### config.mk
export PLATFORM = ihp-sg13g2
export DESIGN_NAME = reg_list_sequencer
export DESIGN_NICKNAME = d
export VERILOG_FILES = /design/src/rtl/reg_list_sequencer_pkg.sv /design/src/rtl/reg_list_sequencer_lowest_set_bit_16.sv /design/src/rtl/reg_list_sequencer.sv
export SDC_FILE = /design/constraint.sdc
export NUM_CORES = 1
export LEC_CHECK = 0
export BUFFER_PORTS_ARGS = -buffer_cell sg13g2_buf_1
export CAP_MARGIN = 20
export CORE_MARGIN = 20
export CORE_UTILIZATION = 40
export DETAILED_ROUTE_END_ITERATION = 10
export GPL_ROUTABILITY_DRIVEN = 1
export PLACE_DENSITY_LB_ADDON = 0.25
export SLEW_MARGIN = 10
export SYNTH_ARGS = -nofsm -noshare
export SYNTH_HDL_FRONTEND = slang
export SYNTH_SLANG_ARGS = --single-unit
### constraint.sdc
create_clock -name Clk -period 3.4 [get_ports Clk]
set_clock_uncertainty 0.2 [all_clocks]
set_input_delay 0.34 -clock Clk [delete_from_list [all_inputs] [get_ports Clk]]
set_output_delay 0.34 -clock Clk [all_outputs]
set_load 0.005 [all_outputs]
### src/rtl/reg_list_sequencer_pkg.sv
// Shared types and helpers for the register-list block-transfer sequencer.
// Pure definitions: no logic, no latency, no flow control.
package reg_list_sequencer_pkg;

    typedef enum logic [1:0] {
        ST_IDLE      = 2'd0,
        ST_ACCESS    = 2'd1,
        ST_WRITEBACK = 2'd2,
        ST_DONE      = 2'd3
    } seq_state_t;

    localparam int WORD_BYTES = 4;

    function automatic logic [4:0] popcount16(input logic [15:0] v);
        logic [4:0] n;
        n = '0;
        for (int i = 0; i < 16; i++) begin
            n = n + {4'd0, v[i]};
        end
        return n;
    endfunction

endpackage

### src/rtl/reg_list_sequencer_lowest_set_bit_16.sv
// Priority encoder: index of the lowest set bit of a 16-bit mask, plus a valid flag.
// Combinational, zero latency; no flow control.
module lowest_set_bit_16
    import reg_list_sequencer_pkg::*;
(
    input  logic [15:0] mask,
    output logic [3:0]  idx,
    output logic        vld
);

    // Scan from the top so the last hit, the lowest bit, wins.
    always_comb begin
        idx = '0;
        vld = 1'b0;
        for (int i = 15; i >= 0; i--) begin
            if (mask[i]) begin
                idx = 4'(i);
                vld = 1'b1;
            end
        end
    end

endmodule

### src/rtl/reg_list_sequencer.sv
// LDM/STM-style sequencer: moves listed registers to/from memory, then optional base writeback.
// One access per MemReady cycle; MemReady low stalls with all outputs held stable.
module reg_list_sequencer
    import reg_list_sequencer_pkg::*;
#(
    parameter int DATA_W = 32
) (
    input  logic              Clk,
    input  logic              Reset_n,
    input  logic              Start,
    input  logic              IsLoad,
    input  logic              Up,
    input  logic              Before,
    input  logic              WB,
    input  logic [3:0]        Rn,
    input  logic [15:0]       RegList,
    input  logic [DATA_W-1:0] BaseAddr,
    input  logic [DATA_W-1:0] PuertoB,
    input  logic [DATA_W-1:0] MemRData,
    input  logic              MemReady,
    output logic [3:0]        RB,
    output logic [3:0]        RW,
    output logic [DATA_W-1:0] PW,
    output logic              LE,
    output logic [DATA_W-1:0] MemAddr,
    output logic              MemRead,
    output logic              MemWrite,
    output logic [DATA_W-1:0] MemWData,
    output logic              Busy,
    output logic              Done
);

    localparam logic [DATA_W-1:0] STEP = DATA_W'(WORD_BYTES);

    seq_state_t        state, state_nxt;
    logic [15:0]       mask;
    logic [15:0]       mask_rest;
    logic [DATA_W-1:0] addr;
    logic [DATA_W-1:0] final_addr;
    logic              is_load;
    logic              do_wb;
    logic [3:0]        rn;
    logic [3:0]        cur;
    logic              cur_vld;
    logic [DATA_W-1:0] xfer_bytes;
    logic [DATA_W-1:0] first_addr;
    logic [DATA_W-1:0] end_addr;

    lowest_set_bit_16 u_lsb (
        .mask (mask),
        .idx  (cur),
        .vld  (cur_vld)
    );

    // Clearing the lowest set bit is all that advancing the walk needs.
    assign mask_rest  = mask & (mask - 16'd1);
    assign xfer_bytes = DATA_W'(popcount16(RegList)) * STEP;
    assign end_addr   = Up ? (BaseAddr + xfer_bytes) : (BaseAddr - xfer_bytes);

    // The block always occupies N ascending words; only its start moves with Up/Before.
    always_comb begin
        case ({Up, Before})
            2'b10:   first_addr = BaseAddr;
            2'b11:   first_addr = BaseAddr + STEP;
            2'b00:   first_addr = BaseAddr - xfer_bytes + STEP;
            default: first_addr = BaseAddr - xfer_bytes;
        endcase
    end

    always_ff @(posedge Clk or negedge Reset_n) begin
        if (!Reset_n) begin
            state <= ST_IDLE;
        end else begin
            state <= state_nxt;
        end
    end

    always_ff @(posedge Clk or negedge Reset_n) begin
        if (!Reset_n) begin
            mask       <= '0;
            addr       <= '0;
            final_addr <= '0;
            is_load    <= 1'b0;
            do_wb      <= 1'b0;
            rn         <= '0;
        end else if (state == ST_IDLE && Start) begin
            mask       <= RegList;
            addr       <= first_addr;
            final_addr <= end_addr;
            is_load    <= IsLoad;
            // A load that refills Rn keeps the loaded value instead of the new base.
            do_wb      <= WB && !(IsLoad && RegList[Rn]);
            rn         <= Rn;
        end else if (state == ST_ACCESS && MemReady) begin
            mask <= mask_rest;
            addr <= addr + STEP;
        end
    end

    always_comb begin
        state_nxt = state;
        RB        = '0;
        RW        = '0;
        PW        = '0;
        LE        = 1'b0;
        MemAddr   = '0;
        MemRead   = 1'b0;
        MemWrite  = 1'b0;
        MemWData  = '0;
        Busy      = 1'b0;
        Done      = 1'b0;
        case (state)
            ST_IDLE: begin
                if (Start) begin
                    state_nxt = (|RegList) ? ST_ACCESS : ST_DONE;
                end
            end
            ST_ACCESS: begin
                Busy    = 1'b1;
                MemAddr = addr;
                if (cur_vld) begin
                    if (is_load) begin
                        MemRead = 1'b1;
                        if (MemReady) begin
                            LE = 1'b1;
                            RW = cur;
                            PW = MemRData;
                        end
                    end else begin
                        MemWrite = 1'b1;
                        RB       = cur;
                        MemWData = PuertoB;
                    end
                end
                if (MemReady && !(|mask_rest)) begin
                    state_nxt = do_wb ? ST_WRITEBACK : ST_DONE;
                end
            end
            ST_WRITEBACK: begin
                Busy      = 1'b1;
                LE        = 1'b1;
                RW        = rn;
                PW        = final_addr;
                state_nxt = ST_DONE;
            end
            ST_DONE: begin
                Done      = 1'b1;
                state_nxt = ST_IDLE;
            end
            default: state_nxt = ST_IDLE;
        endcase
    end

endmodule

### ihp-sg13g2_excerpts/config.mk
# Some lines of ihp-sg13g2/config.mk
# A value set with ?= is a default, which the design's own settings replace.
export DONT_USE_CELLS += \
sg13g2_lgcp_1 \
sg13g2_sighold \
sg13g2_slgcp_1 \
sg13g2_dfrbp_2
export IO_PLACER_V ?= Metal2
export IO_PLACER_H ?= Metal3
export MIN_ROUTING_LAYER    ?= Metal2
export MAX_ROUTING_LAYER    ?= Metal5
### ihp-sg13g2_excerpts/tech.lef
# Some lines of ihp-sg13g2/lef/sg13g2_tech.lef
LAYER Metal1
  TYPE ROUTING ;
  DIRECTION HORIZONTAL ;
  PITCH 0.42 ;
  WIDTH 0.16 ;
END Metal1
LAYER Metal2
  TYPE ROUTING ;
  DIRECTION VERTICAL ;
  PITCH 0.48 ;
  WIDTH 0.20 ;
END Metal2
LAYER Metal3
  TYPE ROUTING ;
  DIRECTION HORIZONTAL ;
  PITCH 0.42 ;
  WIDTH 0.20 ;
END Metal3
LAYER Metal4
  TYPE ROUTING ;
  DIRECTION VERTICAL ;
  PITCH 0.48 ;
  WIDTH 0.20 ;
END Metal4
LAYER Metal5
  TYPE ROUTING ;
  DIRECTION HORIZONTAL ;
  PITCH 0.42 ;
  WIDTH 0.20 ;
END Metal5
# Some lines of ihp-sg13g2/lef/sg13g2_stdcell.lef
SITE CoreSite
  CLASS CORE ;
  SIZE 0.48 BY 3.78 ;
END CoreSite
### ihp-sg13g2_excerpts/setRC.tcl
# Some lines of ihp-sg13g2/setRC.tcl
# kohm/um and pF/um, for estimates until the routed wires are extracted.
set_layer_rc -layer Metal2 -resistance 2.53519E-03 -capacitance 1.69121E-04
set_layer_rc -layer Metal3 -resistance 1.54329E-03 -capacitance 1.82832E-04
set_layer_rc -layer Metal4 -resistance 6.31424E-04 -capacitance 1.66454E-04
set_layer_rc -layer Metal5 -resistance 6.84051E-04 -capacitance 8.57431E-05
set_wire_rc -signal -resistance 2.07259E-03 -capacitance 1.73072E-04
set_wire_rc -clock -resistance 2.48603E-03 -capacitance 1.44812E-04
### ihp-sg13g2_excerpts/cells.lib
/* Parts of the Liberty data used for synthesis and timing (excerpt, values as in the source).
   Cells: for some kinds of gate, the type with the most total area after synthesis. Some cells of
   the worst setup path after layout are included. Delay tables are given for some arcs of that
   path, cut to the rows and columns near its slews and loads. Of an arc's conditions, only those
   that set its delay on the path are kept. The other tables are samples, cut to their first index
   points. Other cells, attributes and tables are omitted. */
/* ihp-sg13g2/lib/sg13g2_stdcell_typ_1p20V_25C.lib */
library (sg13g2_stdcell_typ_1p20V_25C) {
  delay_model : table_lookup;
  capacitive_load_unit (1,pf);
  leakage_power_unit : "1pW";
  time_unit : "1ns";
  voltage_unit : "1V";
  nom_temperature : 25;
  nom_voltage : 1.2;
  operating_conditions (sg13g2_stdcell_typ_1p20V_25C) {
    process : 1;
    temperature : 25;
    voltage : 1.2;
  }
  power_lut_template (POWER_7x7ds1) {
    variable_1 : input_transition_time;
    variable_2 : total_output_net_capacitance;
  }
  lu_table_template (TIMING_DELAY_7x7ds1) {
    variable_1 : input_net_transition;
    variable_2 : total_output_net_capacitance;
  }
  power_lut_template (passive_POWER_7x1ds1) {
    variable_1 : input_transition_time;
  }
  cell (sg13g2_a221oi_1) {
    area : 14.5152;
    pin (Y) {
      direction : "output";
      function : "!((A1*A2)+(B1*B2)+C1)";
      timing () {
        related_pin : "A1";
        timing_sense : negative_unate;
        timing_type : combinational;
        when : "(A2 * B1 * !B2 * !C1)";
        cell_rise (TIMING_DELAY_7x7ds1) {
          index_1 ("0.0186, 0.0966");
          index_2 ("0.001, 0.0234");
          values ( \
            "0.10679, 0.30735", \
            "0.135137, 0.3378" \
          );
        }
      }
    }
    pin (A1) {
      direction : "input";
      capacitance : 0.00296655;
    }
    pin (A2) {
      direction : "input";
      capacitance : 0.00300247;
    }
    pin (B1) {
      direction : "input";
      capacitance : 0.00292453;
    }
    pin (B2) {
      direction : "input";
      capacitance : 0.00302059;
    }
    pin (C1) {
      direction : "input";
      capacitance : 0.0028559;
    }
  }
  cell (sg13g2_and4_1) {
    area : 14.5152;
    pin (X) {
      direction : "output";
      function : "(A*B*C*D)";
      timing () {
        related_pin : "D";
        timing_sense : positive_unate;
        timing_type : combinational;
        cell_rise (TIMING_DELAY_7x7ds1) {
          index_1 ("0.0186, 0.0966");
          index_2 ("0.001, 0.0234");
          values ( \
            "0.139669, 0.222515", \
            "0.167619, 0.250848" \
          );
        }
      }
    }
    pin (A) {
      direction : "input";
      capacitance : 0.00236977;
    }
    pin (B) {
      direction : "input";
      capacitance : 0.00249579;
    }
    pin (C) {
      direction : "input";
      capacitance : 0.00249119;
    }
    pin (D) {
      direction : "input";
      capacitance : 0.00249915;
    }
  }
  cell (sg13g2_buf_8) {
    area : 23.5872;
    pin (X) {
      direction : "output";
      function : "A";
      timing () {
        related_pin : "A";
        timing_sense : positive_unate;
        timing_type : combinational;
        cell_fall (TIMING_DELAY_7x7ds1) {
          index_1 ("0.0966, 0.174");
          index_2 ("0.001, 0.1872, 0.312");
          values ( \
            "0.100198, 0.166951, 0.202729", \
            "0.124937, 0.193854, 0.229647" \
          );
        }
      }
    }
    pin (A) {
      direction : "input";
      capacitance : 0.00856578;
    }
  }
  cell (sg13g2_dfrbpq_1) {
    area : 48.9888;
    cell_leakage_power : 510.516;
    pin (Q) {
      direction : "output";
      function : "IQ";
    }
    pin (CLK) {
      direction : "input";
      capacitance : 0.00276968;
      internal_power () {
        rise_power (passive_POWER_7x1ds1) {
          index_1 ("0.0186, 0.0966");
          values ( \
            "0.0110468, 0.0106605" \
          );
        }
      }
    }
    pin (D) {
      direction : "input";
      capacitance : 0.00141962;
    }
    pin (RESET_B) {
      direction : "input";
      capacitance : 0.00508666;
    }
    ff (IQ,IQN) {
      clear : "RESET_B'";
      clocked_on : "CLK";
      next_state : "D";
    }
  }
  cell (sg13g2_nand2_1) {
    area : 7.2576;
    cell_leakage_power : 81.2456;
    pin (Y) {
      direction : "output";
      function : "!(A*B)";
    }
    pin (A) {
      direction : "input";
      capacitance : 0.00288593;
    }
    pin (B) {
      direction : "input";
      capacitance : 0.00297812;
    }
  }
  cell (sg13g2_nor3_2) {
    area : 16.3296;
    pin (Y) {
      direction : "output";
      function : "!(A+B+C)";
      timing () {
        related_pin : "A";
        timing_sense : negative_unate;
        timing_type : combinational;
        cell_rise (TIMING_DELAY_7x7ds1) {
          index_1 ("0.0186, 0.0966");
          index_2 ("0.001, 0.0468");
          values ( \
            "0.0698204, 0.274513", \
            "0.0948904, 0.301871" \
          );
        }
      }
    }
    pin (A) {
      direction : "input";
      capacitance : 0.00575969;
    }
    pin (B) {
      direction : "input";
      capacitance : 0.0057518;
    }
    pin (C) {
      direction : "input";
      capacitance : 0.00557185;
    }
  }
  cell (sg13g2_o21ai_1) {
    area : 9.072;
    cell_leakage_power : 126.64;
    pin (Y) {
      direction : "output";
      function : "!((A1+A2)*B1)";
      internal_power () {
        related_pin : "B1";
        rise_power (POWER_7x7ds1) {
          index_1 ("0.0186, 0.0966, 0.174");
          index_2 ("0.001, 0.0234, 0.039");
          values ( \
            "0.00172614, 0.00224959, 0.00224182", \
            "0.00156982, 0.00200902, 0.00204874", \
            "0.00172095, 0.00186158, 0.00200056" \
          );
        }
      }
    }
    pin (A1) {
      direction : "input";
      capacitance : 0.00337155;
    }
    pin (A2) {
      direction : "input";
      capacitance : 0.0033406;
    }
    pin (B1) {
      direction : "input";
      capacitance : 0.00320963;
    }
  }
  cell (sg13g2_xnor2_1) {
    area : 14.5152;
    cell_leakage_power : 194.767;
    pin (Y) {
      direction : "output";
      function : "!(A^B)";
      timing () {
        related_pin : "B";
        timing_sense : non_unate;
        timing_type : combinational;
        cell_rise (TIMING_DELAY_7x7ds1) {
          index_1 ("0.0186, 0.0966");
          index_2 ("0.001, 0.0234");
          values ( \
            "0.04714, 0.18021", \
            "0.0754391, 0.216223" \
          );
        }
      }
    }
    pin (A) {
      direction : "input";
      capacitance : 0.00562179;
    }
    pin (B) {
      direction : "input";
      capacitance : 0.00508831;
    }
  }
}
Word level (Yosys, flattened, before mapping) --
Index checks and enable logic that the tools add are counted.
Storage, ports and cells: bits in latches 0, input bits 124, ROM bits 0, bits in registers 88, memories 0, memory bits (writable) 0
Operators by class: $add $sub $neg 21, muxes and demuxes 72, bitwise operators 1, div/mod/pow operators 0, shift-type cells 0, $mul 0, equality and inequality tests 7, $lt $le $gt $ge 1, reductions and logical operators 14
Operators by type and width (count):
- $mux W32 | 10
- $add A32 B3 Y32 const B | 3
- $pmux W32 S3 | 1
- $mux W4 | 22
- $pmux W32 S2 | 1
- $add A5 B1 Y5 | 11
- $add A32 B7 Y32 | 1
- $mux W16 | 2
- $reduce_or A16 Y1 | 2
- $sub A32 B7 Y32 | 1
- $mux W1 | 29
- $and A16 B16 Y16 | 1
- $sub A16 B1 Y16 const B | 1
- $eq A2 B2 Y1 const B | 4
- $pmux W2 S4 | 1
- $pmux W4 S2 | 1
- $mux W2 | 3
- $add A4 B1 Y5 | 1
- $logic_and A1 B1 Y1 | 5
- $lt A4 B5 Y1 const B | 1
- $add A3 B1 Y4 | 1
- $bmux W1 S4 | 1
- $logic_not A2 Y1 | 2
- $add A2 B1 Y3 | 1
- 9 further kinds | 10

Depth between registers and ports, before layout --
word-level depth 20, gate-level depth with buffers 25, depth with buffers taken out 17

Cells and area by module --
Synthesis repeated with hierarchy kept, for this count alone.
Second synthesis, totals: cells, all modules 1310, area total of the unflattened synthesis 16214.1 µm²
Modules (own cells, without submodules):
- reg_list_sequencer | cells an instance 1275, times used 1, area an instance 15871.2 µm²
- lowest_set_bit_16 | cells an instance 35, times used 1, area an instance 342.9 µm²

Worst setup path before layout --
OpenSTA, ideal clock, no wires.
kind input -> register, start point input port RegList[3], end point register addr[31], library setup time 131 ps, required time 3069 ps, arrival time 3311 ps, stages 23, path slack -242 ps, path buffers 6, path through buf_8 > xnor2_1 > xnor2_1 > xor2_1 > xnor2_1 > and4_1 > buf_2 > nor3_2 > buf_8 > nand4_1 > nand4_1 > and4_1 > buf_4 > nor3_2 > or4_1 > buf_2 > or2_1 > a221oi_1 > buf_8 > nand3_1 > mux2_1 > a221oi_1 > a22oi_1
Between the ends: word-level cells in the longest chain between the ends 17
Ends and longest elaborated chain:
- from (decl) | line reg_list_sequencer.sv:16 | input logic [15:0] RegList,
- $add A3 B1 Y4 * | line reg_list_sequencer_pkg.sv:18 | n = n + {4'd0, v[i]};
- $add A4 B1 Y5 * | line reg_list_sequencer_pkg.sv:18
- $add A5 B1 Y5 * (11 in series) | line reg_list_sequencer_pkg.sv:18
- $sub A32 B7 Y32 * | line reg_list_sequencer.sv:65, reg_list_sequencer.sv:66
- $add A32 B3 Y32 | line reg_list_sequencer.sv:65 | 2'b00: first_addr = BaseAddr - xfer_bytes + STEP;
- $pmux W32 S3 * | line reg_list_sequencer.sv:62 | case ({Up, Before})
- $mux W32 * | line reg_list_sequencer.sv:86 | end else if (state == ST_IDLE && Start) begin
- to (signal assigned) | line reg_list_sequencer.sv:88 | addr <= first_addr;
- to (signal assigned) | line reg_list_sequencer.sv:96 | addr <= addr + STEP;
- to (decl) | line reg_list_sequencer.sv:38 | logic [DATA_W-1:0] addr;
Every way passes the cells marked *; elsewhere a longest branch is shown, timed or not. A chain may end at the register's enable or synchronous reset.

Worst setup path after layout --
start point input port RegList[7], end point register addr[23]
Between the ends: word-level cells in the longest chain between the ends 13
Ends and longest elaborated chain (line):
- $add A5 B1 Y5 * (9 in series) | reg_list_sequencer_pkg.sv:18
- $sub A32 B7 Y32 * | reg_list_sequencer.sv:65, reg_list_sequencer.sv:66
- $add A32 B3 Y32 | reg_list_sequencer.sv:65
- $pmux W32 S3 * | reg_list_sequencer.sv:62
- $mux W32 * | reg_list_sequencer.sv:86
Marked as above.

Cells and area after synthesis, for the excerpt's cell types --
Instances and area:
- dfrbpq_1 | count 88, total area 4311.0 µm²
- o21ai_1 | count 128, total area 1161.2 µm²
- nand2_1 | count 132, total area 958.0 µm²
- xnor2_1 | count 66, total area 958.0 µm²
- a221oi_1 | count 22, total area 319.3 µm²
- and4_1 | count 15, total area 217.7 µm²
- buf_8 | count 7, total area 165.1 µm²
- nor3_2 | count 2, total area 32.7 µm²
- types not in the excerpt (27) | count 893, total area 8622.7 µm²
- all cells | count 1353, total area 16745.8 µm²

Cell delays on the worst setup path of the routed design --
Loads are pin plus wire capacitance. Wire resistance can move a delay away from a plain table lookup.
Launch: kind input -> register, input arrival 0.3400 ns
Arcs:
- buf_2 | arc A->X, transitions rise->rise, input wire delay 0.0001 ns, slew at the input 0.0002 ns, output load 0.0137 pF, cell delay 0.0665 ns, arrival at the output 0.4066 ns
- xnor2_1 | arc A->Y, transitions rise->rise, input wire delay 0.0002 ns, slew at the input 0.0377 ns, output load 0.0061 pF, cell delay 0.0961 ns, arrival at the output 0.5029 ns
- xnor2_1 | arc B->Y, transitions rise->rise, input wire delay 0.0001 ns, slew at the input 0.0814 ns, output load 0.0105 pF, cell delay 0.1290 ns, arrival at the output 0.6320 ns
- xor2_1 | arc A->X, transitions rise->rise, input wire delay 0.0001 ns, slew at the input 0.1183 ns, output load 0.0134 pF, cell delay 0.1890 ns, arrival at the output 0.8211 ns
- buf_8 | arc A->X, transitions rise->rise, input wire delay 0.0002 ns, slew at the input 0.1380 ns, output load 0.0394 pF, cell delay 0.1221 ns, arrival at the output 0.9433 ns
- xnor2_1 | arc A->Y, transitions rise->rise, input wire delay 0.0004 ns, slew at the input 0.0369 ns, output load 0.0173 pF, cell delay 0.1574 ns, arrival at the output 1.1012 ns
- a21oi_2 | arc A2->Y, transitions rise->fall, input wire delay 0.0002 ns, slew at the input 0.1706 ns, output load 0.0106 pF, cell delay 0.1111 ns, arrival at the output 1.2124 ns
- nor3_2 | arc A->Y, transitions fall->rise, input wire delay 0.0001 ns, slew at the input 0.0818 ns, output load 0.0249 pF, cell delay 0.1976 ns, arrival at the output 1.4102 ns
- buf_2 | arc A->X, transitions rise->rise, input wire delay 0.0003 ns, slew at the input 0.1884 ns, output load 0.0146 pF, cell delay 0.1426 ns, arrival at the output 1.5530 ns
- and4_1 | arc D->X, transitions rise->rise, input wire delay 0.0002 ns, slew at the input 0.0461 ns, output load 0.0132 pF, cell delay 0.1947 ns, arrival at the output 1.7480 ns
- nor2_1 | arc B->Y, transitions rise->fall, input wire delay 0.0003 ns, slew at the input 0.0777 ns, output load 0.0037 pF, cell delay 0.0465 ns, arrival at the output 1.7948 ns
- a221oi_1 | arc A1->Y, transitions fall->rise, input wire delay 0.0000 ns, slew at the input 0.0470 ns, output load 0.0112 pF, cell delay 0.2092 ns, arrival at the output 2.0040 ns
- xor2_1 | arc A->X, transitions rise->rise, input wire delay 0.0002 ns, slew at the input 0.2013 ns, output load 0.0071 pF, cell delay 0.1760 ns, arrival at the output 2.1801 ns
- buf_1 | arc A->X, transitions rise->rise, input wire delay 0.0001 ns, slew at the input 0.0978 ns, output load 0.0077 pF, cell delay 0.1031 ns, arrival at the output 2.2832 ns
- and4_1 | arc A->X, transitions rise->rise, input wire delay 0.0001 ns, slew at the input 0.0424 ns, output load 0.0043 pF, cell delay 0.1351 ns, arrival at the output 2.4184 ns
- a221oi_1 | arc A2->Y, transitions rise->fall, input wire delay 0.0000 ns, slew at the input 0.0473 ns, output load 0.0116 pF, cell delay 0.1155 ns, arrival at the output 2.5339 ns
- buf_8 | arc A->X, transitions fall->fall, input wire delay 0.0001 ns, slew at the input 0.1117 ns, output load 0.0451 pF, cell delay 0.1206 ns, arrival at the output 2.6546 ns
- a221oi_1 | arc C1->Y, transitions fall->rise, input wire delay 0.0010 ns, slew at the input 0.0342 ns, output load 0.0132 pF, cell delay 0.1580 ns, arrival at the output 2.8137 ns
- buf_8 | arc A->X, transitions rise->rise, input wire delay 0.0002 ns, slew at the input 0.2248 ns, output load 0.0356 pF, cell delay 0.1442 ns, arrival at the output 2.9580 ns
- buf_8 | arc A->X, transitions rise->rise, input wire delay 0.0006 ns, slew at the input 0.0393 ns, output load 0.0059 pF, cell delay 0.0678 ns, arrival at the output 3.0264 ns
- mux2_1 | arc S->X, transitions rise->fall, input wire delay 0.0000 ns, slew at the input 0.0177 ns, output load 0.0037 pF, cell delay 0.1461 ns, arrival at the output 3.1725 ns
- a221oi_1 | arc C1->Y, transitions fall->rise, input wire delay 0.0000 ns, slew at the input 0.0375 ns, output load 0.0079 pF, cell delay 0.1194 ns, arrival at the output 3.2919 ns
- xor2_1 | arc B->X, transitions rise->rise, input wire delay 0.0001 ns, slew at the input 0.1669 ns, output load 0.0064 pF, cell delay 0.1572 ns, arrival at the output 3.4492 ns
- o21ai_1 | arc A1->Y, transitions rise->fall, input wire delay 0.0001 ns, slew at the input 0.0901 ns, output load 0.0027 pF, cell delay 0.0787 ns, arrival at the output 3.5280 ns
At the end point: arrival time 3.5280 ns, required time 3.3888 ns, path slack -0.1392 ns

==> impl_metrics.env <==
export IMPL_total_power_mw=6.46
export IMPL_clock_sinks=88
export IMPL_grt_pass1_vias=10700
export IMPL_fin_crit_sh_pct=104
export IMPL_hold_class="input pin to flip-flop"
export IMPL_syn_nets=1477
export IMPL_drc=0
export IMPL_fin_nets=1968
export IMPL_power_leakage_nw=1320
export IMPL_maxSlewHeadroom_pct=81.5
export IMPL_vdd_drop_max_mv=10.1
export IMPL_synth_largest_area_cell="dfrbpq_1"
export IMPL_tap_cells=0
export IMPL_vias=11100
export IMPL_initial_core_util_pct=41.0
export IMPL_synth_seq_cells=88
export IMPL_fin_ws_ns=-0.139
export IMPL_p_int_mw=4.17
export IMPL_gp_congestion=0.536
export IMPL_worst_r2r_path_depth=17
export IMPL_arrival_ns=3.53
export IMPL_grt_pass1_wl_mm=70.5
export IMPL_drtAntennaViolNets=0
export IMPL_drv_fanout=1
export IMPL_syn_to_final_growth_pct=28.5
export IMPL_tns_ns=-0.809
export IMPL_drtPass1Iterations=5
export IMPL_power_switching_share_pct=35.4
export IMPL_numCtsBuffers=17
export IMPL_path_class="input pin to flip-flop"
export IMPL_die_w_um=245
export IMPL_yosysWarnings=1
export IMPL_seq_power_share_pct=36.2
export IMPL_cap_violations=0
export IMPL_grt_start_max_net_pins=17
export IMPL_setup_viol=19
export IMPL_whs_ns=0.0485
export IMPL_grt_setup_unrepaired="true"
export IMPL_slew_violations=0
export IMPL_cts_tree="done"
export IMPL_synth_cell_area_mm2=0.0167
export IMPL_grt_usage_pct=10.1
export IMPL_overflow=0
export IMPL_end_kind="flip-flop"
export IMPL_htree_levels=4
export IMPL_path_max_fanout=7
export IMPL_wl_metal3_mm=23.7
export IMPL_die_area_mm2=0.0598
export IMPL_antenna_found_initial=0
export IMPL_final_cells=1850
export IMPL_start_kind="input pin"
export IMPL_diodes=0
export IMPL_worst_slew_pin_transition_ns=0.465
export IMPL_place_ws_ns=-0.366
export IMPL_dr_wl_metal4_mm=2.07
export IMPL_pin_count=233
export IMPL_outcome="finished, violations left"
export IMPL_cts_buffer_depth=2
export IMPL_power_density_mw_per_mm2=300
export IMPL_dp_cells=1737
export IMPL_yosysSeqAreaShare_pct=25.7
export IMPL_layout_commonest_cell="buf_1"
export IMPL_combPwrFrac_pct=47.2
export IMPL_wl_per_cell_um=26.1
export IMPL_syn_avg_cell_area_um2=12.4
export IMPL_drive_gt1_share_pct=8.11
export IMPL_synth_top_area_share_pct=25.7
export IMPL_drtIter0Drc=606
export IMPL_hold_violations=0
export IMPL_violations="max-fanout violations, negative setup slack"
export IMPL_die_y_um=245
export IMPL_io_buffers=232
export IMPL_netSwitchingPower_mw=2.29
export IMPL_coreArea_mm2=0.0409
export IMPL_final_cell_mix="536 x buf_1, 130 x nand2_1, 128 x o21ai_1"
export IMPL_wl_metal2_mm=22.4
export IMPL_synthDistinctLibCells=35
export IMPL_drt_vias_per_instance=6.02
export IMPL_period_needed_ns=3.54
export IMPL_netlist_instances=1353
export IMPL_num_rows=53
export IMPL_clkPwrFrac_pct=16.6
export IMPL_clock_root_buffer="buf_8"
export IMPL_fmax_mhz=283
export IMPL_synth_area_leaders="dfrbpq_1 26%, o21ai_1 6.9%, nand2_1 5.7%, xnor2_1 5.7%, and2_1 5.4%"
export IMPL_hpwlAfterDp_mm=39.0
export IMPL_clock_latency_ns=0.31
export IMPL_clkTransAtPathRegs_ns=0.03
export IMPL_hold_depth=2
export IMPL_required_ns=3.39
export IMPL_wl_mm=48.2
## power groups by stage
stage / combinational (mW) / clock, mW / sequential, mW
detailed placement: 2.73 / 0 / 2.35
global placement: 2.69 / 0 / 2.34
finish: 3.05 / 1.07 / 2.34
floorplan: 1.87 / 0 / 2.21
CTS: 2.80 / 1.09 / 2.34
global route: 3.39 / 1.13 / 2.39
## registers in the layout, indices dropped and copies added, names as in the netlist
signal	cells
mask	16
final_addr	32
state	2
do_wb	1
is_load	1
addr	32
rn	4
## synthesized netlist by cell type
| cell | count |
|---|---|
| nor4_1 | 18 |
| a21o_1 | 32 |
| inv_1 | 87 |
| mux4_1 | 5 |
| nor2b_1 | 13 |
| or2_1 | 19 |
| nand2b_1 | 12 |
| nor4_2 | 5 |
| a21oi_1 | 58 |
| nand2_2 | 3 |
| buf_2 | 14 |
| nor2_2 | 3 |
| buf_1 | 115 |
| a221oi_1 | 22 |
| nor3_1 | 47 |
| or4_1 | 13 |
| nand3b_1 | 4 |
| or3_1 | 4 |
| mux2_1 | 29 |
| dfrbpq_1 | 88 |
| buf_8 | 7 |
| nor3_2 | 2 |
| and4_1 | 15 |
| nand3_1 | 53 |
| nand2_1 | 132 |
| o21ai_1 | 128 |
| nor2_1 | 97 |
| a22oi_1 | 77 |
| nand4_1 | 24 |
| and3_1 | 15 |
| a21oi_2 | 4 |
| buf_4 | 3 |
| xnor2_1 | 66 |
| xor2_1 | 40 |
| and2_1 | 99 |
## layer usage
layer,track usage (%),share of wire (%)
Metal5,0,0.071
Metal4,0.0147,4.3
Metal3,17.7,49
Metal2,23.0,46
## final cells by class
cell class	count	area (um2)
clock inverter	8	43.5
clock buffer	17	749
sequential	88	4310
timing repair buffer	611	4910
inverter	87	474
fill	2449	19300
multi-input combinational	1039	11000
## worst max-delay path, cell delays in order
cell      delay (ns)
buf_2           0.07
xnor2_1         0.10
xnor2_1         0.13
xor2_1          0.19
buf_8           0.12
xnor2_1         0.16
a21oi_2         0.11
nor3_2          0.20
buf_2           0.14
and4_1          0.19
nor2_1          0.05
a221oi_1        0.21
xor2_1          0.18
buf_1           0.10
and4_1          0.14
a221oi_1        0.12
buf_8           0.12
a221oi_1        0.16
buf_8           0.14
buf_8           0.07
mux2_1          0.15
a221oi_1        0.12
xor2_1          0.16
o21ai_1         0.08
## metrics by stage
| step | util, % | instance area, um2 |
|---|---|---|
| after floorplan | - | 16900 |
| after global placement | 47.8 | 19500 |
| after detailed placement | 47.8 | 19500 |
| after CTS | 50.0 | 20500 |
| after global routing | 52.7 | 21500 |
| final | 52.7 | 21500 |
## path summary, 6_finish.rpt
check,from,slack (ns),end
worst max-delay path,RegList[7],-0.14,addr[23]$_DFFE_PN0P_
worst min-delay path,BaseAddr[1],0.05,final_addr[1]$_DFFE_PN0P_
worst max register to register,mask[0]$_DFFE_PN0P_,0.86,state[0]$_DFFE_PN0P_
worst min register to register,final_addr[20]$_DFFE_PN0P_,0.08,final_addr[20]$_DFFE_PN0P_
max in group asynchronous,Reset_n,2.09,mask[12]$_DFFE_PN0P_
min in group asynchronous,Reset_n,0.18,addr[24]$_DFFE_PN0P_
## kinds of logic after synthesis
family          Yosys count  synth area share [%]
compound gates          321                  19.7
xor+xnor                106                  9.19
buf+inv                 226                  9.82
flops                    88                  25.7
mux                      34                  4.28
simple gates            578                  31.2
## repair_timing
item / CTS / global route
setup buffers: 13 / 80
pin swaps: 9 / 92
setup endpoints to repair: 29 / 83
resized for setup: 1 / 93
hold endpoints to repair: 1 / 0
hold buffers: 1 / 0
Power figures use the tool's default switching activity.
